`src/rtl/vend_controller.sv`:
```
// Vending sequencer: accumulates coin credit, vends on Select once credit covers PRICE, then pays change one coin per cycle.
// Latency: every output is registered and reflects the inputs sampled on the previous rising edge.
// Backpressure: none; coins arriving while busy, in pairs or overflowing MAXCREDIT are returned via CoinReject.
module vend_controller #(
    parameter int PRICE     = 15,
    parameter int MAXCREDIT = 35,
    parameter int CW        = 6
) (
    input  logic          clk_i,
    input  logic          rst_i,
    input  logic          n_i,
    input  logic          d_i,
    input  logic          q_i,
    input  logic          select_i,
    input  logic          cancel_i,
    output logic          vend_o,
    output logic          change_d_o,
    output logic          change_n_o,
    output logic          coin_reject_o,
    output logic [CW-1:0] credit_o,
    output logic          busy_o
);

    typedef enum logic [1:0] {
        S_IDLE   = 2'd0,
        S_CREDIT = 2'd1,
        S_VEND   = 2'd2,
        S_CHANGE = 2'd3
    } state_t;

    localparam logic [CW-1:0] PRICE_C = CW'(PRICE);
    localparam logic [CW:0]   MAX_C   = (CW+1)'(MAXCREDIT);
    localparam logic [CW-1:0] NICKEL  = CW'(5);
    localparam logic [CW-1:0] DIME    = CW'(10);
    localparam logic [CW-1:0] QUARTER = CW'(25);

    state_t        state_q, state_d;
    logic [CW-1:0] credit_q, credit_d;
    logic          vend_q, vend_d;
    logic          chg_d_q, chg_d_d;
    logic          chg_n_q, chg_n_d;
    logic          reject_q, reject_d;
    logic          busy_q, busy_d;

    logic          coin_any;
    logic          coin_multi;
    logic [CW-1:0] coin_val;
    logic [CW:0]   coin_sum;
    logic [CW-1:0] eff_credit;
    logic [CW-1:0] remain;

    // Decode the coin inputs and the tentative post-coin credit.
    always_comb begin
        coin_any   = n_i | d_i | q_i;
        coin_multi = (n_i & d_i) | (n_i & q_i) | (d_i & q_i);
        coin_val   = '0;
        if (n_i)      coin_val = NICKEL;
        else if (d_i) coin_val = DIME;
        else if (q_i) coin_val = QUARTER;
        coin_sum = {1'b0, credit_q} + {1'b0, coin_val};
    end

    // Next-state logic; a change pulse is shown alongside the credit that still includes that coin.
    always_comb begin
        state_d    = state_q;
        credit_d   = credit_q;
        vend_d     = 1'b0;
        chg_d_d    = 1'b0;
        chg_n_d    = 1'b0;
        reject_d   = 1'b0;
        eff_credit = credit_q;
        remain     = '0;
        case (state_q)
            S_IDLE, S_CREDIT: begin
                if (coin_any) begin
                    if (coin_multi || (coin_sum > MAX_C)) reject_d = 1'b1;
                    else                                  eff_credit = coin_sum[CW-1:0];
                end
                if (cancel_i && (eff_credit != '0)) begin
                    // Refund includes a coin accepted in the same cycle.
                    state_d  = S_CHANGE;
                    credit_d = eff_credit;
                    chg_d_d  = (eff_credit >= DIME);
                    chg_n_d  = (eff_credit == NICKEL);
                end else if (!coin_any && !cancel_i && select_i && (credit_q >= PRICE_C)) begin
                    state_d  = S_VEND;
                    credit_d = credit_q - PRICE_C;
                    vend_d   = 1'b1;
                end else begin
                    credit_d = eff_credit;
                    state_d  = (eff_credit == '0) ? S_IDLE : S_CREDIT;
                end
            end
            S_VEND: begin
                reject_d = coin_any;
                if (credit_q != '0) begin
                    state_d = S_CHANGE;
                    chg_d_d = (credit_q >= DIME);
                    chg_n_d = (credit_q == NICKEL);
                end else begin
                    state_d = S_IDLE;
                end
            end
            S_CHANGE: begin
                reject_d = coin_any;
                // Retire the coin being shown this cycle, then queue the next one.
                if (credit_q >= DIME) remain = credit_q - DIME;
                else                  remain = '0;
                credit_d = remain;
                if (remain == '0) begin
                    state_d = S_IDLE;
                end else begin
                    chg_d_d = (remain >= DIME);
                    chg_n_d = (remain == NICKEL);
                end
            end
            default: begin
                state_d  = S_IDLE;
                credit_d = '0;
            end
        endcase
        busy_d = (state_d == S_VEND) || (state_d == S_CHANGE);
    end

    // State and registered outputs; synchronous reset aborts any vend or payout.
    always_ff @(posedge clk_i) begin
        if (rst_i) begin
            state_q  <= S_IDLE;
            credit_q <= '0;
            vend_q   <= 1'b0;
            chg_d_q  <= 1'b0;
            chg_n_q  <= 1'b0;
            reject_q <= 1'b0;
            busy_q   <= 1'b0;
        end else begin
            state_q  <= state_d;
            credit_q <= credit_d;
            vend_q   <= vend_d;
            chg_d_q  <= chg_d_d;
            chg_n_q  <= chg_n_d;
            reject_q <= reject_d;
            busy_q   <= busy_d;
        end
    end

    assign vend_o        = vend_q;
    assign change_d_o    = chg_d_q;
    assign change_n_o    = chg_n_q;
    assign coin_reject_o = reject_q;
    assign credit_o      = credit_q;
    assign busy_o        = busy_q;

endmodule

```
`config.mk`:
```
export PLATFORM = ihp-sg13g2
export DESIGN_NAME = vend_controller
export DESIGN_NICKNAME = d
export VERILOG_FILES = /design/src/rtl/vend_controller.sv
export SDC_FILE = /design/constraint.sdc
export NUM_CORES = 1
export LEC_CHECK = 0
export ABC_AREA = 0
export BUFFER_PORTS_ARGS = -buffer_cell sg13g2_buf_2
export CORE_MARGIN = 30
export CORE_UTILIZATION = 25
export CTS_CLUSTER_SIZE = 5
export DETAILED_ROUTE_END_ITERATION = 12
export SKIP_CTS_REPAIR_TIMING = 1
export SLEW_MARGIN = 20
export SYNTH_ARGS = -nofsm -noshare
export SYNTH_HDL_FRONTEND = slang
export SYNTH_SLANG_ARGS = --single-unit
```
`constraint.sdc`:
```
create_clock -name clk_i -period 1.6 [get_ports clk_i]
set_input_delay 0.08 -clock clk_i [delete_from_list [all_inputs] [get_ports clk_i]]
set_output_delay 0.08 -clock clk_i [all_outputs]
set_load 0.05 [all_outputs]
```
### Word level (Yosys, flattened, before mapping)

Cells that the tools add are included.

| cells by class | value |
|---|---|
| $add $sub $neg | 3 |
| $lt $le $gt $ge | 5 |
| equal/unequal tests | 8 |
| mux-type cells | 29 |
| bitwise logic cells | 8 |
| reduce and logical (&&, ||, !) cells | 17 |

Operator list:

| cell | number |
|---|---|
| $mux W6 | 7 |
| $ge A6 B4 Y1 const B | 4 |
| $eq A6 B3 Y1 const B | 3 |
| $mux W5 | 3 |
| $logic_not A6 Y1 | 2 |
| $pmux W6 S2 | 1 |
| $reduce_bool A6 Y1 | 2 |
| $sub A6 B4 Y6 const B | 2 |
| $mux W1 | 10 |
| $eq A2 B2 Y1 const B | 4 |
| $mux W2 | 4 |
| $add A6 B6 Y7 | 1 |
| $gt A7 B6 Y1 const B | 1 |
| $pmux W1 S3 | 2 |
| $pmux W2 S3 | 1 |
| $logic_and A1 B1 Y1 | 4 |
| $or A1 B1 Y1 | 4 |
| $reduce_or A2 Y1 | 2 |
| $and A1 B1 Y1 | 3 |
| $reduce_or A3 Y1 | 1 |
| $eq A2 B1 Y1 const B | 1 |
| $logic_not A1 Y1 | 2 |
| $logic_not A2 Y1 | 1 |
| $logic_or A1 B1 Y1 | 2 |
| 3 further kinds | 3 |

| word-level totals | value |
|---|---|
| register bits after elaboration | 13 |
| bits of input ports | 7 |
| output and inout port bits | 11 |
| word-level logic and storage cells | 77 |

### Depth between registers and ports, before layout

Gate-level depths: netlist of run 1.

| depth | value |
|---|---|
| word-level depth | 16 |
| depth in mapped cells | 11 |
| mapped depth without buffers | 9 |

### Worst setup path before layout of run 1

No wires, ideal clock.

| path | value |
|---|---|
| path kind | flip-flop to flip-flop |
| from | register credit_q[1], in the netlist credit_o[1] |
| to | register state_q[0] |
| setup time | 0.123 ns |
| arrival | 1.622 ns |
| path slack | -0.145 ns |
| stages on the path, launching flop included | 11 |
| path buffers | 1 |
| period minus slack after synthesis | 1.745 ns |
| cells stage by stage | dfrbpq_1 -> buf_8 -> nand3b_1 -> o21ai_1 -> and3_2 -> o21ai_1 -> and4_1 -> nor4_2 -> nand3_1 -> a21oi_2 -> o21ai_1 |

| between the ends | value |
|---|---|
| longest elaborated chain between the ends | 11 |
| elaborated cells between the ends (all ways) | 23 |

RTL lines:

| element | RTL line | source |
|---|---|---|
| start: declaration | 38 | `logic [CW-1:0] credit_q, credit_d;` |
| start signal: assignment | 137 | `credit_q <= credit_d;` |
| $add A6 B6 Y7 | 60 | `coin_sum = {1'b0, credit_q} + {1'b0, coin_val};` |
| $gt A7 B6 Y1 | 76 | `if (coin_multi \|\| (coin_sum > MAX_C)) reject_d = 1'b1;` |
| $logic_or A1 B1 Y1 | 76 |  |
| $mux W6 | 76 |  |
| $mux W6 | 75 | `if (coin_any) begin` |
| $mux W6 | 73 | `case (state_q)` |
| $logic_not A6 Y1 | 91 | `state_d = (eff_credit == '0) ? S_IDLE : S_CREDIT;` |
| $mux W1 | 91 |  |
| $mux W2 | 85 | `end else if (!coin_any && !cancel_i && select_i && (credit_q >= PRICE_C)) begin` |
| $mux W2 | 79 | `if (cancel_i && (eff_credit != '0)) begin` |
| $pmux W2 S3 * | 73 |  |
| end signal: assignment | 136 | `state_q <= state_d;` |
| end: declaration | 37 | `state_t state_q, state_d;` |

Every way passes the cells marked *; elsewhere a longest branch is shown, timed or not. The select of a mux whose other input is x is not followed.
A chain may end at the register's enable or synchronous reset.

### Worst setup path after layout of run 1

| path | value |
|---|---|
| from | register credit_q[2], in the netlist credit_o[2] |
| to | register state_q[0] |

Same word-level chain as after synthesis.

==> impl_metrics.toml, run 1 <==
[outcome]
status = "finished with violations"
violations = "setup timing"

[global_route]
grt_usage_pct = 3.191
grt_max_degree = 9
grt_remaining_overflow = 0
grt_pass1_vias = 1572
antenna_found_initial = 0
grt_pass1_wl_um = 9547

[worst_setup_path]
r2r_end = "state_q[0]$_SDFF_PP0_"
critPathCapture = "state_q[0]$_SDFF_PP0_"
cp-end-kind = "flip-flop"
arrival_ns = 1.72
crit_type = "flip-flop to flip-flop"
r2r_cells = 12
r2r_slack_ns = -0.05
setup.worst_path.start_class = "flip-flop"
crit_start = "credit_o[2]$_SDFFE_PP0P_"
r2r_start = "credit_o[2]$_SDFFE_PP0P_"
required_ns = 1.67
crit_fanout = 7

[drt]
viasPerCell = 6.225
dr_total_vias = 1687
routedWlPerCell_um = 23.35
drc = 0
metal2_length_um = 3348
metal4WireLength_um = 412
ant_nets = 0
drtIter0Drc = 143
dr_wl_metal3_um = 2567
wirelength_um = 6328
dr.pass1.iters = 4
top_layer_used = "Metal4"

[clocking]
ctsLongestPathBuffers = 2
root_buffer = "buf_4"
cts_tree = "done"
cts.clk_slew.worst_paths_ns = 0.05
numCtsBuffers = 3
htreeDepth = 1
cts.sinks = 12
clkLatencyLatePin_ns = 0.18

[finish]
drive_gt1_share_pct = 15.13
finalNetCount = 279
num_antenna_cells = 0
area_delta_synth_final_pct = 21.18
nFillCells = 688

[timing]
max_freq_ghz = 0.6068
tightest_slew_ns = 0.2807
drv_fanout = 0
hold_viol_final = 0
rsz0062_at_grt = "yes"
skew_ns = 0.007531
fin_crit_ns = 1.648
setup_viol = 3
fin_ws_ns = -0.04793
min_period_over_period_pct = 103.0
finalMaxSlewViolations = 0
slew_headroom_pct = 88.81

[floorplan]
die_x_um = 158.7
ios = 18
nWellTaps = 0
dieArea_sq_mm = 0.02517
rows = 26
initial_utilization_pct = 25.16
die_y_um = 158.7
core_area_sq_mm = 0.009671

[logic_synthesis]
yosys_warnings = 1
synth_ff_type = "dfrbpq_1"
synth_seq_cells = 12
syn_area_sq_mm = 0.002433
ys_seq_area_share_pct = 24.16
syn_inst = 211
ys_types = 30
postSynthAreaPerCell_sq_um = 11.53

[placed_design]
port_buffers = 17
globalplace.congestion = 0.4768
dpl.hpwl_um = 5092
post-place-ws_ns = -0.02391

[job]
cap_violations = 0

[worst_hold_path]
hp-class = "primary input to flip-flop"
holdPathStages = 2
hold_path_startpoint = "rst_i"

[power_and_ir_drop]
total_power_uw = 1757
total_leakage_power_uw = 0.4244
p_per_area_mw_per_mm2 = 595.9
ir_worst_vdd_mv = 6.194
routing by layer:
layer / track usage, % / vias up
Metal4: 0.1229 / 0
Metal2: 8.515 / 755
Metal1: - / 864
Metal3: 4.592 / 68
Metal5: 0 / -
area by class of cell:
| type | count | area [sq um] | share of cell area [%] |
|---|---|---|---|
| clock buffers | 4 | 50.80 | 1.723 |
| flip-flops and latches | 12 | 593.3 | 20.12 |
| inverters | 11 | 59.88 | 2.031 |
| tie cells | 12 | 87.09 | 2.954 |
| repair buffers | 60 | 475.4 | 16.12 |
| multi-input cells | 172 | 1682 | 57.05 |
Yosys cell counts (3+ instances only):
master	count	area share, %
nor2_1	27	8.1
o21ai_1	25	9.3
a21oi_1	22	8.2
nand2_1	17	5.1
nand3_1	13	4.8
buf_1	12	3.6
dfrbpq_1	12	24
inv_1	11	2.5
nor3_1	10	3.7
a22oi_1	9	4.0
a21o_1	6	3.1
nand2b_1	6	2.2
or2_1	6	2.2
and3_1	4	2.1
nand3b_1	4	2.1
a221oi_1	3	1.8
and2_1	3	1.1
nand4_1	3	1.3
nor2b_1	3	1.1
worst max-delay path, stage by stage, from the launching register on:
cell and delay, ns:
dfrbpq_2 0.22, buf_1 0.09, nand3b_1 0.12, a21oi_2 0.08, o21ai_1 0.08, a221oi_1 0.17, buf_2 0.14, nand3_1 0.14
buf_1 0.11, nand2_2 0.05, mux2_1 0.17, a21oi_2 0.10, o21ai_1 0.07
kinds of logic (layout without fill, tap and decap cells):
group                     Yosys count  count (layout)  share of synthesized area (%)
and+or+nand+nor                   102             102                          37.44
DFF                                12              12                          24.16
other                               1              12                         0.2983
buffers and inverters              26              75                          8.353
AOI/OAI and AO/OA                  66              66                          27.06
muxes                               2               2                          1.492
xor gates and xnor gates            2               2                          1.193
power by group:
group,switching [uW],internal (uW)
Sequential,46.2,518
Clock,73.9,76.3
Combinational,671,371
Total,791,965
how the worst min path moves through the flow:
stage / to / slack (ns)
4_1_cts: busy_o$_SDFF_PP0_ / 0.07
5_1_grt: busy_o$_SDFF_PP0_ / 0.07
3_3_place_gp: busy_o$_SDFF_PP0_ / 0.26
3_5_place_dp: busy_o$_SDFF_PP0_ / 0.27
6_report: busy_o$_SDFF_PP0_ / 0.07
2_1_floorplan: change_d_o$_SDFF_PP0_ / 0.19
registers in the layout, indices dropped and copies added, names as in the netlist:
signal         flops
busy_o             1
change_n_o         1
coin_reject_o      1
credit_o           6
change_d_o         1
state_q            1
vend_o             1
per-stage QoR:
stage	utilization, %	TNS (ns)	hold slack (ns)	cells	instance area [sq um]
floorplan	-	-0.009274	0.1903	222	2518
global placement	28.76	0	0.2645	258	2781
detailed placement	28.76	-0.02391	0.2672	258	2781
CTS	29.29	-0.04390	0.06753	262	2832
global route	30.49	-0.8132	0.07164	271	2948
finish	30.49	-0.1033	0.07269	271	2948
placed cells by master, fill, tap and decap left out, drive strengths merged:
cell type,netlist,routed
buf,15,64
nor2,27,27
o21ai,25,25
a21oi,23,23
nand2,17,17
nand3,13,13
tiehi,1,12
dfrbpq,12,12
inv,11,11
nor3,10,10
a22oi,9,9
a21o,6,6
nand2b,6,6
or2,6,6
and3,5,5
nand3b,4,4
and2,3,3
a221oi,3,3
nand4,3,3
nor2b,3,3
nor4,3,3
xnor2,2,2
mux2,2,2
and4,1,1
or4,1,1
Power figures use the tool's default switching activity.
==> inputs of run 2 (changes only) <==
--- a/config.mk
+++ b/config.mk
@@ -13,2 +13,3 @@
 export DETAILED_ROUTE_END_ITERATION = 12
+export RECOVER_POWER = 25
 export SKIP_CTS_REPAIR_TIMING = 1
==> constraint.sdc (replaced) <==
create_clock -name clk_i -period 1.6 [get_ports clk_i]
set_input_delay 0.24 -clock clk_i [delete_from_list [all_inputs] [get_ports clk_i]]
set_output_delay 0.24 -clock clk_i [all_outputs]
set_load 0.05 [all_outputs]
==> run 2 against run 1 <==
Compared with the run above: the flow still finishes with violations (setup timing); total power rose by 2.6%; global-route usage about the same; die area did not move; non-clock buffer count grew 15; first-iteration DRC count shrank 21%; highest routed layer unchanged; combinational power increased by 4%; critical path depth fell by 1; sequential power rose by 2%; fmax shrank 0.87%.
==> impl_metrics.toml, run 2 (synthesis gave the netlist of run 1 again) <==
[outcome]
violations = "setup timing"
status = "finished with violations"

[clocking]
ctsLongestPathBuffers = 2
numCtsBuffers = 3
cts.sinks = 12
clkLatencyLatePin_ns = 0.18
root_buffer = "buf_4"
htreeDepth = 1
cts_tree = "done"
cts.clk_slew.worst_paths_ns = 0.05

[worst_setup_path]
r2r_end = "state_q[0]$_SDFF_PP0_"
slowest_stage = "dfrbpq_2"
cpPeakStageDelay_ns = 0.23
crit_family = "compound AO/OA/AOI/OAI gates"
critPathBufInv = 2
crit_start = "credit_o[2]$_SDFFE_PP0P_"
critPathCapture = "state_q[0]$_SDFF_PP0_"
setup.worst_path.start_class = "flip-flop"
cp-end-kind = "flip-flop"
crit_fanout = 8
r2r_slack_ns = -0.06
path_cells = "buf_2 -> nand3b_1 -> a22oi_1 -> o21ai_1 -> a221oi_1 -> buf_2 -> a21oi_1 -> nor4_2 -> nand3_1 -> a21oi_2 -> o21ai_1"
path_depth = 11
required_ns = 1.66
crit_type = "flip-flop to flip-flop"
arrival_ns = 1.73
r2r_start = "credit_o[2]$_SDFFE_PP0P_"
r2r_cells = 11

[global_route]
grt_pass1_vias = 1591
grt_usage_pct = 3.225
grt_pass1_wl_um = 9756
antenna_found_initial = 0
grt_remaining_overflow = 0
grt_max_degree = 9

[finish]
mostFrequentLayoutCell = "buf_1"
largest_register_ffs = 6
finish.utilization_pct = 31.93
num_antenna_cells = 0
area_delta_synth_final_pct = 26.92
fin_area_sq_mm = 0.003088
final_cell_mix = "buf_1, nor2_1, o21ai_1"
finalNetCount = 294
drive_gt1_share_pct = 14.69
nFillCells = 692

[timing]
fin_ws_ns = -0.06237
rsz0062_at_grt = "yes"
tightest_slew_ns = 0.2817
fin_crit_ns = 1.662
tns_ns = -0.2271
max_freq_ghz = 0.6016
skew_ns = 0.007350
whs_ns = 0.2716
setup_viol = 7
finalMaxSlewViolations = 0
drv_fanout = 0
min_period_over_period_pct = 103.9
slew_headroom_pct = 88.76
hold_viol_final = 0

[drt]
dr_wl_metal3_um = 2475
ant_nets = 0
dr_total_vias = 1771
drtIter0Drc = 113
drc = 0
metal2_length_um = 3607
wirelength_um = 6562
viasPerCell = 6.192
routedWlPerCell_um = 22.94
metal4WireLength_um = 479
dr.pass1.iters = 4

[floorplan]
die_y_um = 158.7
initial_utilization_pct = 25.16
rows = 26
core_area_sq_mm = 0.009671
ios = 18
nWellTaps = 0
dieArea_sq_mm = 0.02517
die_x_um = 158.7

[placed_design]
dpl_cell_area_sq_mm = 0.002885
dpl.hpwl_um = 5165
globalplace.congestion = 0.4802
port_buffers = 17

[power_and_ir_drop]
ir_worst_vdd_mv = 7.078
switching_share_pct = 44.62
total_leakage_power_uw = 0.4152
power_frac_comb_pct = 60.1
p_per_area_mw_per_mm2 = 583.9
power_frac_clock_pct = 7.9
switching_power_uw = 804.6
internal_power_uw = 998.1
pwr-share-seq_pct = 32.0

[job]
cap_violations = 0

[worst_hold_path]
hp-class = "primary input to flip-flop"
[run 2: how the worst min path moves through the flow]
stage                                to  depth (start not counted)  slack [ns]              start
2_1_floorplan     change_d_o$_SDFF_PP0_                          2        0.35           cancel_i
3_3_place_gp   credit_o[2]$_SDFFE_PP0P_                          2        0.36  busy_o$_SDFF_PP0_
3_5_place_dp   credit_o[2]$_SDFFE_PP0P_                          2        0.37  busy_o$_SDFF_PP0_
4_1_cts           change_d_o$_SDFF_PP0_                          3        0.26           cancel_i
5_1_grt           change_d_o$_SDFF_PP0_                          3        0.26           cancel_i
6_report          change_d_o$_SDFF_PP0_                          3        0.27           cancel_i
[run 2: per-stage QoR]
step / setup WS (ns) / power [uW] / cells
2_1_floorplan: -0.009274 / 1293 / 222
3_3_place_gp: -0.03850 / 1563 / 268
3_5_place_dp: -0.09492 / 1574 / 268
4_1_cts: 0.02253 / 1723 / 272
5_1_grt: -0.1587 / 1925 / 286
6_report: -0.06237 / 1803 / 286
[run 2: area by class of cell]
type / count / area, sq um / share of cell area, %
multi-input combinational: 172 / 1680 / 54.41
timing repair buffer: 75 / 616.9 / 19.98
sequential: 12 / 593.3 / 19.21
tie: 12 / 87.09 / 2.820
inverter: 11 / 59.88 / 1.939
clock buffer: 4 / 50.80 / 1.645
[run 2: power groups by stage]
| stage | registers (uW) | logic [uW] | clock network (uW) |
|---|---|---|---|
| after floorplan | 661 | 632 | 0 |
| final | 577 | 1080 | 143 |
| after global placement | 582 | 981 | 0 |
| after detailed placement | 582 | 992 | 0 |
| after CTS | 576 | 996 | 150 |
| after global routing | 587 | 1180 | 160 |
[run 2: metal layers]
| layer | track usage (%) | share of wire [%] | up-vias |
|---|---|---|---|
| Metal1 | - | - | 896 |
| Metal2 | 8.954 | 55 | 799 |
| Metal3 | 4.402 | 38 | 76 |
| Metal4 | 0.08778 | 7.3 | 0 |
| Metal5 | 0 | 0 | - |
[run 2: worst register-to-register path, stage delays in order (launching register included)]
cell	delay (ns)
dfrbpq_2	0.23
buf_2	0.10
nand3b_1	0.09
a22oi_1	0.13
o21ai_1	0.11
a221oi_1	0.16
buf_2	0.13
a21oi_1	0.08
nor4_2	0.20
nand3_1	0.16
a21oi_2	0.10
o21ai_1	0.07
==> inputs of run 3 (changes only) <==
==> constraint.sdc (replaced) <==
create_clock -name clk_i -period 1.6 [get_ports clk_i]
set_input_delay 0.32 -clock clk_i [delete_from_list [all_inputs] [get_ports clk_i]]
set_output_delay 0.32 -clock clk_i [all_outputs]
set_load 0.05 [all_outputs]
==> run 3 against run 2 <==
Compared with the run above: the flow still finishes with violations (setup timing); register-to-register slack gained 0.02 ns; critical path type unchanged; fmax increased by 1.5%; combinational power hardly changed; die area did not move; sequential power is 2% lower; worst setup slack gained 0.024 ns; final cell count increased by 4.2%; worst hold slack improved by 0.088 ns; total power down 0.40%; clock skew about the same; core utilization grew 0.84 points; critical path depth unchanged.
==> impl_metrics.toml, run 3 (synthesis gave the netlist of run 1 again) <==
[finish]
nFillCells = 676
num_antenna_cells = 0
multi_input_area_sq_mm = 0.001669
final_cell_mix = "buf_1, nor2_1, o21ai_1"
finish.utilization_pct = 32.78
area_delta_synth_final_pct = 30.28
fin_cells = 298
largest_register_ffs = 6
finalNetCount = 306
regArea_sq_um = 593.3
mostFrequentLayoutCell = "buf_1"
drive_gt1_share_pct = 13.76

[timing]
rsz0062_at_grt = "yes"
max_freq_ghz = 0.6104
tightest_slew_ns = 0.2862
finalMaxSlewViolations = 0
whs_ns = 0.3596
fin_crit_ns = 1.638
tns_ns = -0.1273
slew_headroom_pct = 88.59
fin_ws_ns = -0.03827
drv_fanout = 0
skew_ns = 0.007362
min_period_over_period_pct = 102.4
hold_viol_final = 0
setup_viol = 4

[drt]
metal2_length_um = 3408
dr_total_vias = 1781
routedWlPerCell_um = 21.48
metal4WireLength_um = 501
drc = 0
dr_wl_metal3_um = 2489
viasPerCell = 5.977
wirelength_um = 6400
dr.pass1.iters = 4
drtIter0Drc = 165
ant_nets = 0

[worst_hold_path]
min_to = "credit_o[5]$_SDFFE_PP0P_"
hold_path_startpoint = "credit_o[5]$_SDFFE_PP0P_"
holdPathStages = 2
hp-class = "flip-flop to flip-flop"

[floorplan]
dieArea_sq_mm = 0.02517
core_area_sq_mm = 0.009671
die_x_um = 158.7
ios = 18
nWellTaps = 0
initial_utilization_pct = 25.16
die_y_um = 158.7
rows = 26

[global_route]
grt_usage_pct = 3.321
antenna_found_initial = 0
grt_pass1_vias = 1660
grt_pass1_wl_um = 10010
grt_remaining_overflow = 0
grt_max_degree = 9

[power_and_ir_drop]
total_leakage_power_uw = 0.4142
total_power_uw = 1796
p_per_area_mw_per_mm2 = 566.5
ir_worst_vdd_mv = 5.704

[worst_setup_path]
crit_fanout = 7
setup.worst_path.start_class = "flip-flop"
r2r_end = "credit_o[1]$_SDFFE_PP0P_"
required_ns = 1.63
cp-end-kind = "flip-flop"
crit_type = "flip-flop to flip-flop"
r2r_start = "credit_o[2]$_SDFFE_PP0P_"
arrival_ns = 1.67
crit_start = "credit_o[2]$_SDFFE_PP0P_"
r2r_cells = 11
r2r_slack_ns = -0.04

[outcome]
violations = "setup timing"
status = "finished with violations"

[placed_design]
dpl.hpwl_um = 5221
port_buffers = 17
globalplace.congestion = 0.4765
dp_cells = 280

[clocking]
clkLatencyLatePin_ns = 0.18
htreeDepth = 1
cts.sinks = 12
root_buffer = "buf_4"
numCtsBuffers = 3
cts_tree = "done"
ctsLongestPathBuffers = 2
cts.clk_slew.worst_paths_ns = 0.05

[job]
cap_violations = 0
-- run 3: cell count changes in the layout (fill, tap and decap cells not counted), sizes merged --
cell / delta
buf: +12
-- run 3: worst max-delay path by stage --
stage,endpoint,slack [ns],cells after the start
after CTS,state_q[0]$_SDFF_PP0_,-0.03,9
after detailed placement,state_q[0]$_SDFF_PP0_,-0.22,12
final,credit_o[1]$_SDFFE_PP0P_,-0.04,11
after floorplan,state_q[0]$_SDFF_PP0_,-0.009,10
after global routing,credit_o[1]$_SDFFE_PP0P_,-0.19,11
after global placement,state_q[0]$_SDFF_PP0_,-0.22,12
-- run 3: cell type report --
cell class,count,area share (%)
Clock buffer,4,1.603
Inverter,11,1.889
Multi-Input combinational cell,172,52.66
Sequential cell,12,18.72
Tie cell,12,2.748
Timing Repair Buffer,87,22.38
-- run 3: power by group --
| part | internal [uW] | switching [uW] | total, uW |
|---|---|---|---|
| Combinational | 405 | 679 | 1080 |
| Clock | 76.1 | 68.2 | 145 |
| Sequential | 519 | 47.8 | 567 |
-- run 3: critical path, cell delays in order (launching register included) --
cell and delay (ns):
dfrbpq_2 0.23, buf_2 0.10, nand3b_1 0.11, a21oi_2 0.09, o21ai_1 0.09, a221oi_1 0.18
buf_2 0.13, and4_1 0.18, nor4_2 0.06, buf_2 0.08, nand3b_1 0.10, a221oi_1 0.15
-- run 3: through the flow --
stage / worst slack [ns] / area, sq um
finish: -0.03827 / 3170
global route: -0.1928 / 3170
CTS: -0.02662 / 3010
detailed placement: -0.2155 / 2959
global placement: -0.2238 / 2959
floorplan: -0.009274 / 2518
-- run 3: per-layer routing --
layer | track usage (%) | vias to the layer above | part of all wire [%]
Metal1 | - | 919 | -
Metal2 | 8.901 | 790 | 53
Metal3 | 4.742 | 72 | 39
Metal4 | 0.1404 | 0 | 7.8
Metal5 | 0 | - | 0
